--- config.mk ---
export PLATFORM = ihp-sg13g2
export DESIGN_NAME = stat_bcd_ctrl
export DESIGN_NICKNAME = d
export VERILOG_FILES = /design/src/rtl/stat_bcd_ctrl_pkg.sv /design/src/rtl/stat_bcd_ctrl_bin2bcd_seq.sv /design/src/rtl/stat_bcd_ctrl.sv
export SDC_FILE = /design/constraint.sdc
export NUM_CORES = 1
export LEC_CHECK = 0
export BUFFER_PORTS_ARGS = -buffer_cell sg13g2_buf_4
export CAP_MARGIN = 20
export CELL_PAD_IN_SITES_DETAIL_PLACEMENT = 0
export CELL_PAD_IN_SITES_GLOBAL_PLACEMENT = 1
export CORE_ASPECT_RATIO = 0.7
export CORE_MARGIN = 20
export CORE_UTILIZATION = 45
export CTS_BUF_LIST = sg13g2_buf_2 sg13g2_buf_4 sg13g2_buf_8
export CTS_CLUSTER_SIZE = 6
export DETAILED_ROUTE_END_ITERATION = 16
export GPL_TIMING_DRIVEN = 1
export PLACE_DENSITY = 0.73
export SETUP_SLACK_MARGIN = 0.4
export SLEW_MARGIN = 20
export SYNTH_ARGS = -nofsm -noshare
export SYNTH_HDL_FRONTEND = slang
export SYNTH_SLANG_ARGS = --single-unit
--- constraint.sdc ---
create_clock -name clk_i -period 1.84 [get_ports clk_i]
set_input_delay 0.368 -clock clk_i [delete_from_list [all_inputs] [get_ports clk_i]]
set_output_delay 0.368 -clock clk_i [all_outputs]
set_load 0.05 [all_outputs]
--- src/rtl/stat_bcd_ctrl_pkg.sv ---
// Shared definitions for the status-number BCD path: digit/number types,
// display limits, controller states and the double-dabble digit adjust.
package stat_bcd_ctrl_pkg;

   localparam int unsigned NUMBER_LEN = 6;
   localparam int unsigned BCD_MAX    = 999999;
   localparam int unsigned NUM_COUNT  = 3;

   typedef logic [3:0] bcd_digit_t;
   typedef bcd_digit_t [NUMBER_LEN-1:0] bcd_num_t;

   typedef enum logic [1:0] {
      ST_IDLE       = 2'd0,
      ST_CONV       = 2'd1,
      ST_WAIT_FRAME = 2'd2,
      ST_COMMIT     = 2'd3
   } state_e;

   // Double-dabble pre-shift correction for one digit.
   function automatic bcd_digit_t dd_adjust(input bcd_digit_t d);
      return (d >= 4'd5) ? bcd_digit_t'(d + 4'd3) : d;
   endfunction

endpackage

--- src/rtl/stat_bcd_ctrl_bin2bcd_seq.sv ---
// Sequential double-dabble converter, one bit per cycle.
//   clk_i, rst_n_i : clock, async active-low reset
//   start_i        : load bin_i and perform the first iteration on this edge
//   bin_i          : binary value (must already be <= 10^DIGITS-1)
//   done_o         : one-cycle flag, bcd_o holds the finished result
//   bcd_o          : packed BCD digits, digit 0 in bits [3:0]
// Latency: start at edge S, done_o high during the cycle after edge S+BIN_WIDTH-1.
module bin2bcd_seq
   import stat_bcd_ctrl_pkg::*;
#(
   parameter int unsigned BIN_WIDTH = 20,
   parameter int unsigned DIGITS    = 6
) (
   input  logic                  clk_i,
   input  logic                  rst_n_i,
   input  logic                  start_i,
   input  logic [BIN_WIDTH-1:0]  bin_i,
   output logic                  done_o,
   output logic [DIGITS*4-1:0]   bcd_o
);

   localparam int unsigned BCD_W = DIGITS * 4;
   localparam int unsigned CNT_W = $clog2(BIN_WIDTH + 1);

   logic [BIN_WIDTH-1:0] bin_q, bin_d;
   logic [BCD_W-1:0]     bcd_q, bcd_d;
   logic [CNT_W-1:0]     cnt_q, cnt_d;
   logic                 active_q, active_d;
   logic                 done_q, done_d;

   // One iteration: correct every digit, then shift BCD:binary left as a unit.
   function automatic logic [BCD_W+BIN_WIDTH-1:0] dd_step(input logic [BCD_W-1:0]     bcd,
                                                           input logic [BIN_WIDTH-1:0] bin);
      logic [BCD_W-1:0] adj;
      for (int i = 0; i < int'(DIGITS); i++) begin
         adj[i*4 +: 4] = dd_adjust(bcd[i*4 +: 4]);
      end
      return {adj, bin} << 1;
   endfunction

   // Iteration control; a new start always wins over a running conversion.
   always_comb begin
      bin_d    = bin_q;
      bcd_d    = bcd_q;
      cnt_d    = cnt_q;
      active_d = active_q;
      done_d   = 1'b0;
      if (start_i) begin
         {bcd_d, bin_d} = dd_step('0, bin_i);
         cnt_d          = CNT_W'(1);
         active_d       = 1'b1;
      end else if (active_q) begin
         {bcd_d, bin_d} = dd_step(bcd_q, bin_q);
         cnt_d          = cnt_q + CNT_W'(1);
         if (cnt_q == CNT_W'(BIN_WIDTH - 1)) begin
            active_d = 1'b0;
            done_d   = 1'b1;
         end
      end
   end

   always_ff @(posedge clk_i or negedge rst_n_i) begin
      if (!rst_n_i) begin
         bin_q    <= '0;
         bcd_q    <= '0;
         cnt_q    <= '0;
         active_q <= 1'b0;
         done_q   <= 1'b0;
      end else begin
         bin_q    <= bin_d;
         bcd_q    <= bcd_d;
         cnt_q    <= cnt_d;
         active_q <= active_d;
         done_q   <= done_d;
      end
   end

   assign done_o = done_q;
   assign bcd_o  = bcd_q;

endmodule

--- src/rtl/stat_bcd_ctrl.sv ---
// Converts score/lines/level to BCD with one shared engine and commits all
// three atomically (optionally at a frame boundary) for the status renderer.
//   clk_i, rst_n_i        : clock, async active-low reset
//   score_i/lines_i/level_i : binary counters
//   update_stb_i          : counters changed, reconvert
//   frame_start_i         : start of vertical blank
//   score/lines/level_bcd_o : committed digits, digit 0 = LSD
//   blank_o               : leading-zero mask, number n at [n*DIGITS +: DIGITS]
//   sat_o                 : input was clamped to 999999 (0=score,1=lines,2=level)
//   busy_o                : controller not idle
module stat_bcd_ctrl
   import stat_bcd_ctrl_pkg::*;
#(
   parameter int unsigned BIN_WIDTH     = 20,
   parameter int unsigned DIGITS        = 6,
   parameter int unsigned SYNC_TO_FRAME = 1
) (
   input  logic                          clk_i,
   input  logic                          rst_n_i,
   input  logic [BIN_WIDTH-1:0]          score_i,
   input  logic [BIN_WIDTH-1:0]          lines_i,
   input  logic [BIN_WIDTH-1:0]          level_i,
   input  logic                          update_stb_i,
   input  logic                          frame_start_i,
   output logic [DIGITS*4-1:0]           score_bcd_o,
   output logic [DIGITS*4-1:0]           lines_bcd_o,
   output logic [DIGITS*4-1:0]           level_bcd_o,
   output logic [NUM_COUNT*DIGITS-1:0]   blank_o,
   output logic [NUM_COUNT-1:0]          sat_o,
   output logic                          busy_o
);

   localparam int unsigned BCD_W = DIGITS * 4;
   localparam logic [NUM_COUNT*DIGITS-1:0] BLANK_RST =
      {NUM_COUNT{{(DIGITS-1){1'b1}}, 1'b0}};

   state_e                       state_q, state_d;
   logic [1:0]                   idx_q, idx_d;
   logic                         pending_q, pending_d;
   logic [BIN_WIDTH-1:0]         snap_lines_q, snap_lines_d;
   logic [BIN_WIDTH-1:0]         snap_level_q, snap_level_d;
   logic [NUM_COUNT-1:0]         sat_sh_q, sat_sh_d;
   logic [BCD_W-1:0]             sh_score_q, sh_score_d;
   logic [BCD_W-1:0]             sh_lines_q, sh_lines_d;
   logic [BCD_W-1:0]             sh_level_q, sh_level_d;
   logic [BCD_W-1:0]             score_bcd_q, score_bcd_d;
   logic [BCD_W-1:0]             lines_bcd_q, lines_bcd_d;
   logic [BCD_W-1:0]             level_bcd_q, level_bcd_d;
   logic [NUM_COUNT*DIGITS-1:0]  blank_q, blank_d;
   logic [NUM_COUNT-1:0]         sat_q, sat_d;
   logic                         busy_q, busy_d;

   logic                         eng_start_c;
   logic [BIN_WIDTH-1:0]         eng_bin_c;
   logic                         eng_done;
   logic [BCD_W-1:0]             eng_bcd;

   function automatic logic over_max(input logic [BIN_WIDTH-1:0] v);
      return v > BIN_WIDTH'(BCD_MAX);
   endfunction

   function automatic logic [BIN_WIDTH-1:0] clamp(input logic [BIN_WIDTH-1:0] v);
      return over_max(v) ? BIN_WIDTH'(BCD_MAX) : v;
   endfunction

   // Bit k set while digits DIGITS-1..k are all zero; digit 0 always shown.
   function automatic logic [DIGITS-1:0] blank_mask(input logic [BCD_W-1:0] num);
      logic [DIGITS-1:0] m;
      logic              zero_run;
      m        = '0;
      zero_run = 1'b1;
      for (int k = int'(DIGITS) - 1; k >= 1; k--) begin
         zero_run = zero_run & (num[k*4 +: 4] == 4'd0);
         m[k]     = zero_run;
      end
      return m;
   endfunction

   bin2bcd_seq #(
      .BIN_WIDTH (BIN_WIDTH),
      .DIGITS    (DIGITS)
   ) u_engine (
      .clk_i   (clk_i),
      .rst_n_i (rst_n_i),
      .start_i (eng_start_c),
      .bin_i   (eng_bin_c),
      .done_o  (eng_done),
      .bcd_o   (eng_bcd)
   );

   // Controller next-state, engine sequencing and commit.
   always_comb begin
      state_d      = state_q;
      idx_d        = idx_q;
      pending_d    = pending_q;
      snap_lines_d = snap_lines_q;
      snap_level_d = snap_level_q;
      sat_sh_d     = sat_sh_q;
      sh_score_d   = sh_score_q;
      sh_lines_d   = sh_lines_q;
      sh_level_d   = sh_level_q;
      score_bcd_d  = score_bcd_q;
      lines_bcd_d  = lines_bcd_q;
      level_bcd_d  = level_bcd_q;
      blank_d      = blank_q;
      sat_d        = sat_q;
      eng_start_c  = 1'b0;
      eng_bin_c    = clamp(score_i);

      // Strobes while busy (COMMIT included) collapse into one pending request.
      if (update_stb_i && (state_q != ST_IDLE)) begin
         pending_d = 1'b1;
      end

      unique case (state_q)
         ST_IDLE: begin
            if (update_stb_i || pending_q) begin
               pending_d    = 1'b0;
               eng_start_c  = 1'b1;
               snap_lines_d = clamp(lines_i);
               snap_level_d = clamp(level_i);
               sat_sh_d     = {over_max(level_i), over_max(lines_i), over_max(score_i)};
               idx_d        = 2'd0;
               state_d      = ST_CONV;
            end
         end
         ST_CONV: begin
            if (eng_done) begin
               unique case (idx_q)
                  2'd0: begin
                     sh_score_d  = eng_bcd;
                     eng_start_c = 1'b1;
                     eng_bin_c   = snap_lines_q;
                     idx_d       = 2'd1;
                  end
                  2'd1: begin
                     sh_lines_d  = eng_bcd;
                     eng_start_c = 1'b1;
                     eng_bin_c   = snap_level_q;
                     idx_d       = 2'd2;
                  end
                  default: begin
                     sh_level_d = eng_bcd;
                     state_d    = (SYNC_TO_FRAME != 0) ? ST_WAIT_FRAME : ST_COMMIT;
                  end
               endcase
            end
         end
         ST_WAIT_FRAME: begin
            if (frame_start_i) begin
               state_d = ST_COMMIT;
            end
         end
         default: begin
            score_bcd_d = sh_score_q;
            lines_bcd_d = sh_lines_q;
            level_bcd_d = sh_level_q;
            sat_d       = sat_sh_q;
            blank_d     = {blank_mask(sh_level_q), blank_mask(sh_lines_q), blank_mask(sh_score_q)};
            state_d     = ST_IDLE;
         end
      endcase

      busy_d = (state_d != ST_IDLE);
   end

   always_ff @(posedge clk_i or negedge rst_n_i) begin
      if (!rst_n_i) begin
         state_q      <= ST_IDLE;
         idx_q        <= 2'd0;
         pending_q    <= 1'b0;
         snap_lines_q <= '0;
         snap_level_q <= '0;
         sat_sh_q     <= '0;
         sh_score_q   <= '0;
         sh_lines_q   <= '0;
         sh_level_q   <= '0;
         score_bcd_q  <= '0;
         lines_bcd_q  <= '0;
         level_bcd_q  <= '0;
         blank_q      <= BLANK_RST;
         sat_q        <= '0;
         busy_q       <= 1'b0;
      end else begin
         state_q      <= state_d;
         idx_q        <= idx_d;
         pending_q    <= pending_d;
         snap_lines_q <= snap_lines_d;
         snap_level_q <= snap_level_d;
         sat_sh_q     <= sat_sh_d;
         sh_score_q   <= sh_score_d;
         sh_lines_q   <= sh_lines_d;
         sh_level_q   <= sh_level_d;
         score_bcd_q  <= score_bcd_d;
         lines_bcd_q  <= lines_bcd_d;
         level_bcd_q  <= level_bcd_d;
         blank_q      <= blank_d;
         sat_q        <= sat_d;
         busy_q       <= busy_d;
      end
   end

   assign score_bcd_o = score_bcd_q;
   assign lines_bcd_o = lines_bcd_q;
   assign level_bcd_o = level_bcd_q;
   assign blank_o     = blank_q;
   assign sat_o       = sat_q;
   assign busy_o      = busy_q;

endmodule

==> reports/results.ini, run 1 <==
[global_routing]
grt_max_degree = 9
grt_pass1_vias = 8721
grt_pass1_wl_um = 62100
gr-total-overflow = 0
grt_usage_pct = 8.06
antenna_found_initial = 0

[cells_and_area]
nets = 1306
syn_to_final_growth_pct = 18.0
final_area_um2 = 24900
final_common_cell = dfrbpq_1
diodes = 0
final_cell_mix = dfrbpq_1 (261), mux2_1 (174), buf_4 (156)
multiInputGateArea_um2 = 7190
drive_above_1_share_pct = 19.6
final-seq-area_um2 = 12800
utilization_pct = 54.2
nFillCells = 2393

[setup_path]
critPathKind = register to register
cp_slowest_cell = dfrbpq_1
rr_startpoint = state_q[0]
regToRegEndpoint = u_engine.bin_q[13]
arrival_ns = 1.51
cp.required_ns = 2.01
cpPeakStageDelay_ns = 0.23
crit_fanout = 8
r2r_slack_ns = 0.50
path_cells = nor2b_2 > nand2_1 > buf_1 > buf_1 > nand2_1 > o21ai_1 > a21o_1
reg2reg_depth = 7
cp-start-kind = register
critPathCaptureType = register

[power_and_ir_drop]
vdd.ir_drop.worst_mv = 10.8
switching_share_pct = 20.8
combPwrFrac_pct = 14.7
power.density_nw_per_um2 = 642
seqPwrFrac_pct = 61.4
p_clk_share_pct = 23.9
total_leakage_power_nw = 1500
power.internal_mw = 12.6
power.net_switching_mw = 3.32

[die]
nWellTaps = 0
dieArea_um2 = 66100
io_pins = 158
start_util_pct = 46.0
core_um2 = 45900
die_x_um = 299
dieHeight_um = 221
rows = 47

[clocking]
cts_tree = done
cts-root-buf = buf_8
hold_buffers = 0
clock_sinks = 261
clock_latency_ns = 0.29
clockBufferDepth = 3
path_clk_slew_ns = 0.03
htreeDepth = 3
cts_made_buffers = 53

[placement]
gp_congestion = 0.520
placedInstanceArea_um2 = 23500
hpwl_um = 31100
io_buffers = 154

[drt]
wirelength_um = 40300
drt_iter0_drc = 278
antenna_left = 0
dr.pass1.iters = 4
drc = 0
route.vias.total = 7765
avgRoutedWirePerCell_um = 32.4
via_per_inst = 6.24

[synthesis]
synth_seq_area_share_pct = 60.6
synth_top_flop_cell = dfrbpq_1
avgSynthCellArea_um2 = 21.6
ys_warn_count = 1
ys_ff_latch = 261
ys_types = 33
syn_inst = 978
syn_area_um2 = 21100

[run]
cap_violations = 0

[sta]
hold_viol = 0
setup_tns_ns = 0
drv_fanout = 0
report.final.slew_viol_count = 0
max_freq_ghz = 0.748
post-route-period-util_pct = 72.7
setup_viol = 0
worstMarginPinSlew_ns = 0.395
grt_setup_unrepaired = false
fin_worst_skew_ns = 0.0107
fin_crit_ns = 1.34
slew_headroom_pct = 84.2

[worst_hold_path]
min_path_cells = 3
holdPathEnd = snap_lines_q[15]
hold_path_class = primary input to register
holdCritStartpoint = lines_i[15]

[outcome]
status = finished, final reports clean

==> routing by layer <==
| metal | routed length (µm) | GRT usage, % | vias to the layer above | share of wire (%) |
|---|---|---|---|---|
| Metal5 | 0 | 0 | - | 0 |
| Metal1 | - | - | 4141 | - |
| Metal4 | 253 | 0 | 0 | 0.63 |
| Metal3 | 20500 | 14.9 | 65 | 51 |
| Metal2 | 19600 | 17.6 | 3559 | 49 |
==> logic make-up (layout without fill, tap and decap cells) <==
family	after synthesis	after routing	synth area share, %
DFF	261	261	60.6
and+or+nand+nor	236	236	9.62
AOI/OAI and AO/OA	184	184	8.90
muxes	174	174	15.0
buffers and inverters	113	378	5.22
xor gates and xnor gates	9	9	0.619
other	1	3	0.0344
==> cell usage after synthesis, types with 9 or more instances <==
| master | count | area (µm²) |
|---|---|---|
| a21o_1 | 28 | 356 |
| a21oi_1 | 48 | 435 |
| a221oi_1 | 12 | 174 |
| a22oi_1 | 17 | 184 |
| and2_1 | 22 | 200 |
| buf_1 | 48 | 348 |
| buf_2 | 15 | 136 |
| buf_4 | 10 | 145 |
| buf_8 | 14 | 330 |
| dfrbpq_1 | 261 | 12800 |
| inv_1 | 26 | 142 |
| mux2_1 | 174 | 3160 |
| nand2_1 | 70 | 508 |
| nand2b_1 | 9 | 81.6 |
| nand3_1 | 13 | 118 |
| nor2_1 | 51 | 370 |
| nor3_1 | 13 | 118 |
| nor4_1 | 14 | 152 |
| o21ai_1 | 77 | 699 |
| or2_1 | 18 | 163 |
==> layout make-up <==
class	count	share of cell area, %
sequential	261	51.4
multi-input combinational	603	28.9
clock buffer	58	5.50
timing repair buffer	294	13.6
inverter	26	0.569
tie	3	0.0875
==> power groups by stage <==
stage	combinational [mW]	clock [mW]	sequential [mW]
after floorplan	1.91	0	9.50
after global placement	2.30	0	9.89
after detailed placement	2.33	0	9.88
after CTS	2.34	3.86	9.83
after global routing	2.63	4.07	9.93
final	2.34	3.82	9.81
==> critical path, delay by kind of cell (launching register included) <==
kind | cells | cell delay (ns)
DFF | 1 | 0.23
and+or+nand+nor | 3 | 0.40
AOI/OAI and AO/OA | 2 | 0.23
buffers and inverters | 2 | 0.35
==> how the worst max path moves through the flow <==
| stage | end | start | slack (ns) |
|---|---|---|---|
| floorplan | u_engine.bin_q[12] | score_i[18] | 0.65 |
| global placement | u_engine.bin_q[19] | update_stb_i | 0.37 |
| detailed placement | u_engine.bin_q[12] | update_stb_i | 0.34 |
| CTS | sh_lines_q[12] | state_q[0] | 0.44 |
| global route | u_engine.bin_q[13] | u_engine.done_o | 0.40 |
| finish | u_engine.bin_q[13] | state_q[0] | 0.50 |
==> state kept, by name, indices dropped and copies added, names as in the netlist, 3 cells and up <==
| name | flops |
|---|---|
| level_bcd_o | 24 |
| lines_bcd_o | 24 |
| score_bcd_o | 24 |
| sh_level_q | 24 |
| sh_lines_q | 24 |
| sh_score_q | 24 |
| u_engine.bcd_o | 24 |
| snap_level_q | 20 |
| snap_lines_q | 20 |
| u_engine.bin_q | 19 |
| blank_o | 15 |
| u_engine.cnt_q | 5 |
| sat_o | 3 |
| sat_sh_q | 3 |
==> through the flow <==
step | total power, mW | setup WS [ns] | hold slack [ns] | std cells
finish | 16.0 | 0.503 | 0.248 | 1245
global route | 16.6 | 0.402 | 0.223 | 1245
CTS | 16.0 | 0.439 | 0.223 | 1245
detailed placement | 12.2 | 0.344 | 0.278 | 1185
global placement | 12.2 | 0.367 | 0.277 | 1185
floorplan | 11.4 | 0.654 | 0.263 | 980
==> timing repair <==
action                                  in CTS  in global routing
endpoints found under the setup margin       8                 16
hold endpoints to repair                     0                  0
pin swaps                                    1                  0
gates resized for setup                      0                  3
setup buffers                                2                  0
Note: power is estimated with default switching activity, not from simulation.
==> run 2: changes to the inputs <==
- clock period: 1.84 -> 1.25 ns (I/O delays scaled with it)
==> run 2 against run 1 <==
Hold slack worse by 0.12 ns. Largest power group unchanged. Flip-flop and latch count stayed put. Sequential power is 48% higher. First-iteration DRC count is 4.7% higher. Combinational power is 99% higher. Cell count is 15% higher. Critical path depth is 1 lower. Total power is 55% higher. Clock-buffer cell count stayed put. Clock power is 47% higher. Worst setup slack worse by 0.34 ns. Final area is 18% higher.
==> reports/results.ini, run 2 (synthesized netlist as in run 1, its figures left out) <==
[outcome]
status = finished, final reports clean

[clocking]
cts-root-buf = buf_8
clock_latency_ns = 0.29  ; about the same
path_clk_slew_ns = 0.03  ; about the same
clock_sinks = 261  ; unchanged
cts_made_buffers = 53  ; unchanged
hold_buffers = 0  ; unchanged
htreeDepth = 3  ; unchanged
cts_tree = done
clockBufferDepth = 3  ; unchanged

[die]
start_util_pct = 46.0  ; unchanged
dieArea_um2 = 66100  ; unchanged
io_pins = 158  ; unchanged
die_x_um = 299  ; unchanged
dieHeight_um = 221  ; unchanged
nWellTaps = 0  ; unchanged
core_um2 = 45900  ; unchanged
rows = 47  ; unchanged

[cells_and_area]
drive_above_1_share_pct = 38.5  ; +19 points
nFillCells = 2082  ; -13%
final_cell_mix = buf_8 (208), buf_1 (198), mux2_1 (174)
final_common_cell = buf_8
syn_to_final_growth_pct = 39.8
diodes = 0  ; unchanged
nets = 1496  ; +15%

[power_and_ir_drop]
power_mw = 24.8  ; +55%
power.net_switching_mw = 5.24  ; +58%
power.density_nw_per_um2 = 841  ; +31%
power.internal_mw = 19.5  ; +55%
switching_share_pct = 21.1  ; +0.33 points
p_clk_share_pct = 22.7  ; -1.2 points
seqPwrFrac_pct = 58.5  ; -2.9 points
vdd.ir_drop.worst_mv = 14.4  ; +33%
total_leakage_power_nw = 1330  ; -11%
combPwrFrac_pct = 18.8  ; +4.1 points

[drt]
dr.pass1.iters = 5  ; +1
wirelength_um = 43400  ; +7.7%
drt_iter0_drc = 291  ; +4.7%
avgRoutedWirePerCell_um = 30.2  ; -6.6%
wl_metal3_um = 20100  ; -1.9%
drc = 0  ; unchanged
routed-wl-metal4_um = 323  ; +28%
metal2Wirelength_um = 23000  ; +18%
antenna_left = 0  ; unchanged
via_per_inst = 5.81  ; -6.8%
route.vias.total = 8340  ; +7.4%
top_layer_used = Metal4

[global_routing]
grt_usage_pct = 8.45  ; +0.39 points
grt_pass1_wl_um = 65300  ; +5.2%
antenna_found_initial = 0  ; unchanged
grt_pass1_vias = 9207  ; +5.6%
grt_max_degree = 9  ; unchanged
gr-total-overflow = 0  ; unchanged

[setup_path]
critPathKind = register to register
cp_num_buf_inv = 2  ; unchanged
critPathCaptureType = register
cp.required_ns = 1.42  ; -0.59 ns
cpPeakStageDelay_ns = 0.22  ; about the same
path_cells = buf_1 > nor2_2 > and2_2 > buf_8 > mux2_1 > or2_1
cp_slowest_cell = and2_2
cp_top_family = simple AND/OR/NAND/NOR gates
arrival_ns = 1.26  ; -0.25 ns
r2r_slack_ns = 0.17  ; -0.34 ns
crit_fanout = 8  ; unchanged
cp-start-kind = register

[sta]
worstMarginPinSlew_ns = 0.310  ; -0.0849 ns
hold_viol = 0  ; unchanged
report.final.slew_viol_count = 0  ; unchanged
slew_headroom_pct = 87.6  ; +3.4 points
grt_setup_unrepaired = true
post-route-period-util_pct = 86.6  ; +14 points
setup_viol = 0  ; unchanged
max_freq_ghz = 0.924  ; +24%
setup_tns_ns = 0  ; unchanged
fin_crit_ns = 1.08  ; -0.255 ns
drv_fanout = 0  ; unchanged
fin_worst_skew_ns = 0.00676  ; -0.00391 ns

[placement]
gp_congestion = 0.498  ; -4.3%
hpwl_um = 31100  ; +0.13%
io_buffers = 154  ; unchanged

[worst_hold_path]
hold_path_class = primary input to register

[run]
cap_violations = 0  ; unchanged

run 2: cell count changes in the layout (fill, tap and decap cells not counted), sizes merged:
cell,change
buf,+190
run 2: per-layer routing:
metal | global-route usage [%] | up-vias
Metal1 | - | 4514
Metal3 | 14.6 | 71
Metal5 | 0 | -
Metal4 | 0 | 0
Metal2 | 19.7 | 3755
run 2: worst min-delay path, delay by kind of cell:
kind	cells	cell delay, ns
buffers and inverters	1	0.06
AOI/OAI and AO/OA	1	0.04
and+or+nand+nor	1	0.03
run 2: metrics by stage:
stage	cell area (µm²)	setup WS, ns	hold slack, ns	std cells	utilization [%]
floorplan	22000	0.218	0.263	980	-
global placement	24500	0.0278	0.275	1221	53.5
detailed placement	24500	0.0155	0.278	1221	53.5
CTS	28400	0.169	0.0931	1384	62.0
global route	29500	0.103	0.0851	1435	64.3
finish	29500	0.168	0.128	1435	64.3
run 2: power groups by stage:
| stage | Combinational, mW | Sequential (mW) | Clock (mW) |
|---|---|---|---|
| after floorplan | 3.22 | 14.0 | 0 |
| after global placement | 3.78 | 14.6 | 0 |
| after detailed placement | 3.83 | 14.6 | 0 |
| after CTS | 4.31 | 14.5 | 5.68 |
| after global routing | 5.13 | 14.7 | 6.01 |
| final | 4.66 | 14.5 | 5.63 |
run 2: final cells by class:
class,instances,area (µm²),share of cell area (%)
tie,3,21.8,0.0738
clock buffer,58,1370,4.64
sequential,261,13000,44.0
timing repair buffer,484,7340,24.9
inverter,26,169,0.572
multi-input combinational,603,7630,25.9
run 2: path summary, 6_finish.rpt:
path	cells after the start	end	from
setup / recovery	6	snap_level_q[4]	state_q[0]
hold / removal	3	snap_lines_q[8]	lines_i[8]
setup reg to reg	6	snap_level_q[4]	state_q[0]
hold reg to reg	2	blank_o[17]	blank_o[17]
max in group asynchronous	3	lines_bcd_o[1]	rst_n_i
min in group asynchronous	2	u_engine.bin_q[14]	rst_n_i
run 2: what timing repair did:
item / CTS / global route
setup buffers: 105 / 51
endpoints found under the hold margin: 0 / 0
setup endpoints to repair: 348 / 351
gates resized for setup: 302 / 84
pin swaps: 38 / 39
==> run 3: changes to the inputs <==
- PLACE_DENSITY: 0.73 -> 0.82
==> run 3 against run 2 <==
Global-route usage up 0.19 points. Clock power about the same. Fmax down 3.8%. Clock-buffer cell count unchanged.
==> reports/results.ini, run 3 (synthesized netlist as in run 1, its figures left out) <==
[sta]
worstMarginPinSlew_ns = 0.240  ; -0.0702 ns
setup_slack_ns = 0.125  ; -0.0424 ns
drv_fanout = 0  ; unchanged
holdWs_ns = 0.130  ; +0.00188 ns
max_freq_ghz = 0.889  ; -3.8%
setup_viol = 0  ; unchanged
fin_crit_ns = 1.12  ; +0.0424 ns
post-route-period-util_pct = 90.0  ; +3.4 points
setup_tns_ns = 0  ; unchanged
hold_viol = 0  ; unchanged
grt_setup_unrepaired = true
fin_worst_skew_ns = 0.0102  ; +0.00343 ns
slew_headroom_pct = 90.4  ; +2.8 points
report.final.slew_viol_count = 0  ; unchanged

[die]
dieArea_um2 = 66100  ; unchanged
core_um2 = 45900  ; unchanged
rows = 47  ; unchanged
start_util_pct = 46.0  ; unchanged
die_x_um = 299  ; unchanged
dieHeight_um = 221  ; unchanged
io_pins = 158  ; unchanged
nWellTaps = 0  ; unchanged

[global_routing]
grt_max_degree = 9  ; unchanged
metal4_usage_pct = 0  ; unchanged
grt_pass1_vias = 9283  ; +0.83%
use_metal3_pct = 14.8  ; +0.26 points
gr-total-overflow = 0  ; unchanged
grt_use_metal2_pct = 20.3  ; +0.54 points
busiest_layer = Metal2
grt_pass1_wl_um = 66900  ; +2.3%
antenna_found_initial = 0  ; unchanged
grt_usage_pct = 8.64  ; +0.19 points

[drt]
antenna_left = 0  ; unchanged
route.vias.total = 8507  ; +2.0%
wirelength_um = 44700  ; +3.0%
drc = 0  ; unchanged
dr.pass1.iters = 4  ; -1
via_per_inst = 6.08  ; +4.6%
avgRoutedWirePerCell_um = 31.9  ; +5.5%
drt_iter0_drc = 294  ; +1.0%

[setup_path]
endpoint = blank_o[15]
r2r_slack_ns = 0.13  ; -0.04 ns
regToRegEndpoint = blank_o[15]
rr_startpoint = sh_level_q[21]
reg2reg_depth = 7  ; +1
crit_start = sh_level_q[21]
crit_fanout = 3  ; -5
critPathKind = register to register
cp.required_ns = 1.42  ; about the same
critPathCaptureType = register
arrival_ns = 1.29  ; +0.03 ns
cp-start-kind = register

[clocking]
cts-root-buf = buf_8
clock_latency_ns = 0.29  ; about the same
hold_buffers = 0  ; unchanged
path_clk_slew_ns = 0.03  ; about the same
clock_sinks = 261  ; unchanged
clockBufferDepth = 3  ; unchanged
htreeDepth = 3  ; unchanged
cts_tree = done
cts_made_buffers = 53  ; unchanged

[cells_and_area]
multiInputGateArea_um2 = 7620  ; -0.19%
final_cells = 1400  ; -2.4%
final_area_um2 = 29000  ; -1.6%
utilization_pct = 63.2  ; -1.1 points
final_common_cell = buf_8
syn_to_final_growth_pct = 37.5
final-seq-area_um2 = 13000  ; about the same
drive_above_1_share_pct = 37.9  ; -0.54 points
nets = 1461  ; -2.3%
nFillCells = 2063  ; -0.91%
diodes = 0  ; unchanged
final_cell_mix = buf_8 (189), mux2_1 (174), buf_1 (172)

[power_and_ir_drop]
power.density_nw_per_um2 = 855  ; +1.7%
vdd.ir_drop.worst_mv = 10.2  ; -29%
power_mw = 24.8  ; about the same
total_leakage_power_nw = 1370  ; +2.4%

[worst_hold_path]
min_path_cells = 3  ; unchanged
hold_path_class = primary input to register

[placement]
dp_worst_setup_slack_ns = 0.0217  ; +0.00618 ns
io_buffers = 154  ; unchanged
dp_cells = 1196  ; -2.0%
gp_congestion = 0.513  ; +3.0%
placedInstanceArea_um2 = 24400  ; -0.72%
hpwl_um = 31600  ; +1.4%

[run]
cap_violations = 0  ; unchanged

[outcome]
status = finished, final reports clean

[run 3: changes by cell type in the layout (fill, tap and decap cells not counted), moves of 6 or more]
cell / delta
buf_1: -26
buf_8: -19
buf_2: +7
nand2_1: +7
nand2_2: -7
dfrbpq_1: +6
dfrbpq_2: -6
[run 3: worst min-delay path by stage]
stage | from | endpoint
CTS | lines_i[12] | snap_lines_q[12]
finish | lines_i[13] | snap_lines_q[13]
floorplan | blank_o[11] | blank_o[11]
detailed placement | blank_o[5] | blank_o[5]
global placement | blank_o[11] | blank_o[11]
global route | level_i[12] | snap_level_q[12]
[run 3: layout make-up]
class | instances | area share [%]
inverter | 26 | 0.607
sequential | 261 | 44.7
clock buffer | 58 | 4.72
timing repair buffer | 449 | 23.7
multi-input combinational | 603 | 26.3
tie | 3 | 0.0751
[run 3: what timing repair did]
item | CTS | global route
endpoints found under the hold margin | 0 | 0
endpoints found under the setup margin | 345 | 351
resized for setup | 311 | 34
pin swaps | 39 | 25
setup buffers | 93 | 53
[run 3: report_power, final]
group | total, mW | internal (mW) | switching [mW]
Sequential | 14.5 | 13.6 | 0.939
Clock | 5.66 | 3.40 | 2.26
Combinational | 4.65 | 2.55 | 2.09
Total | 24.8 | 19.5 | 5.29
[run 3: worst max-delay path, cell delays in order, from the launching register on]
cell and delay (ns):
dfrbpq_2 0.19, nor4_2 0.21, nand3_1 0.22, buf_1 0.13
buf_1 0.08, buf_1 0.08, nand2_1 0.04, o21ai_1 0.05
[run 3: layer usage]
| metal | routed length [µm] | part of all wire [%] | vias up |
|---|---|---|---|
| Metal5 | 4 | 0.0090 | - |
| Metal3 | 20800 | 46 | 105 |
| Metal4 | 722 | 1.6 | 2 |
| Metal1 | - | - | 4452 |
| Metal2 | 23200 | 52 | 3948 |
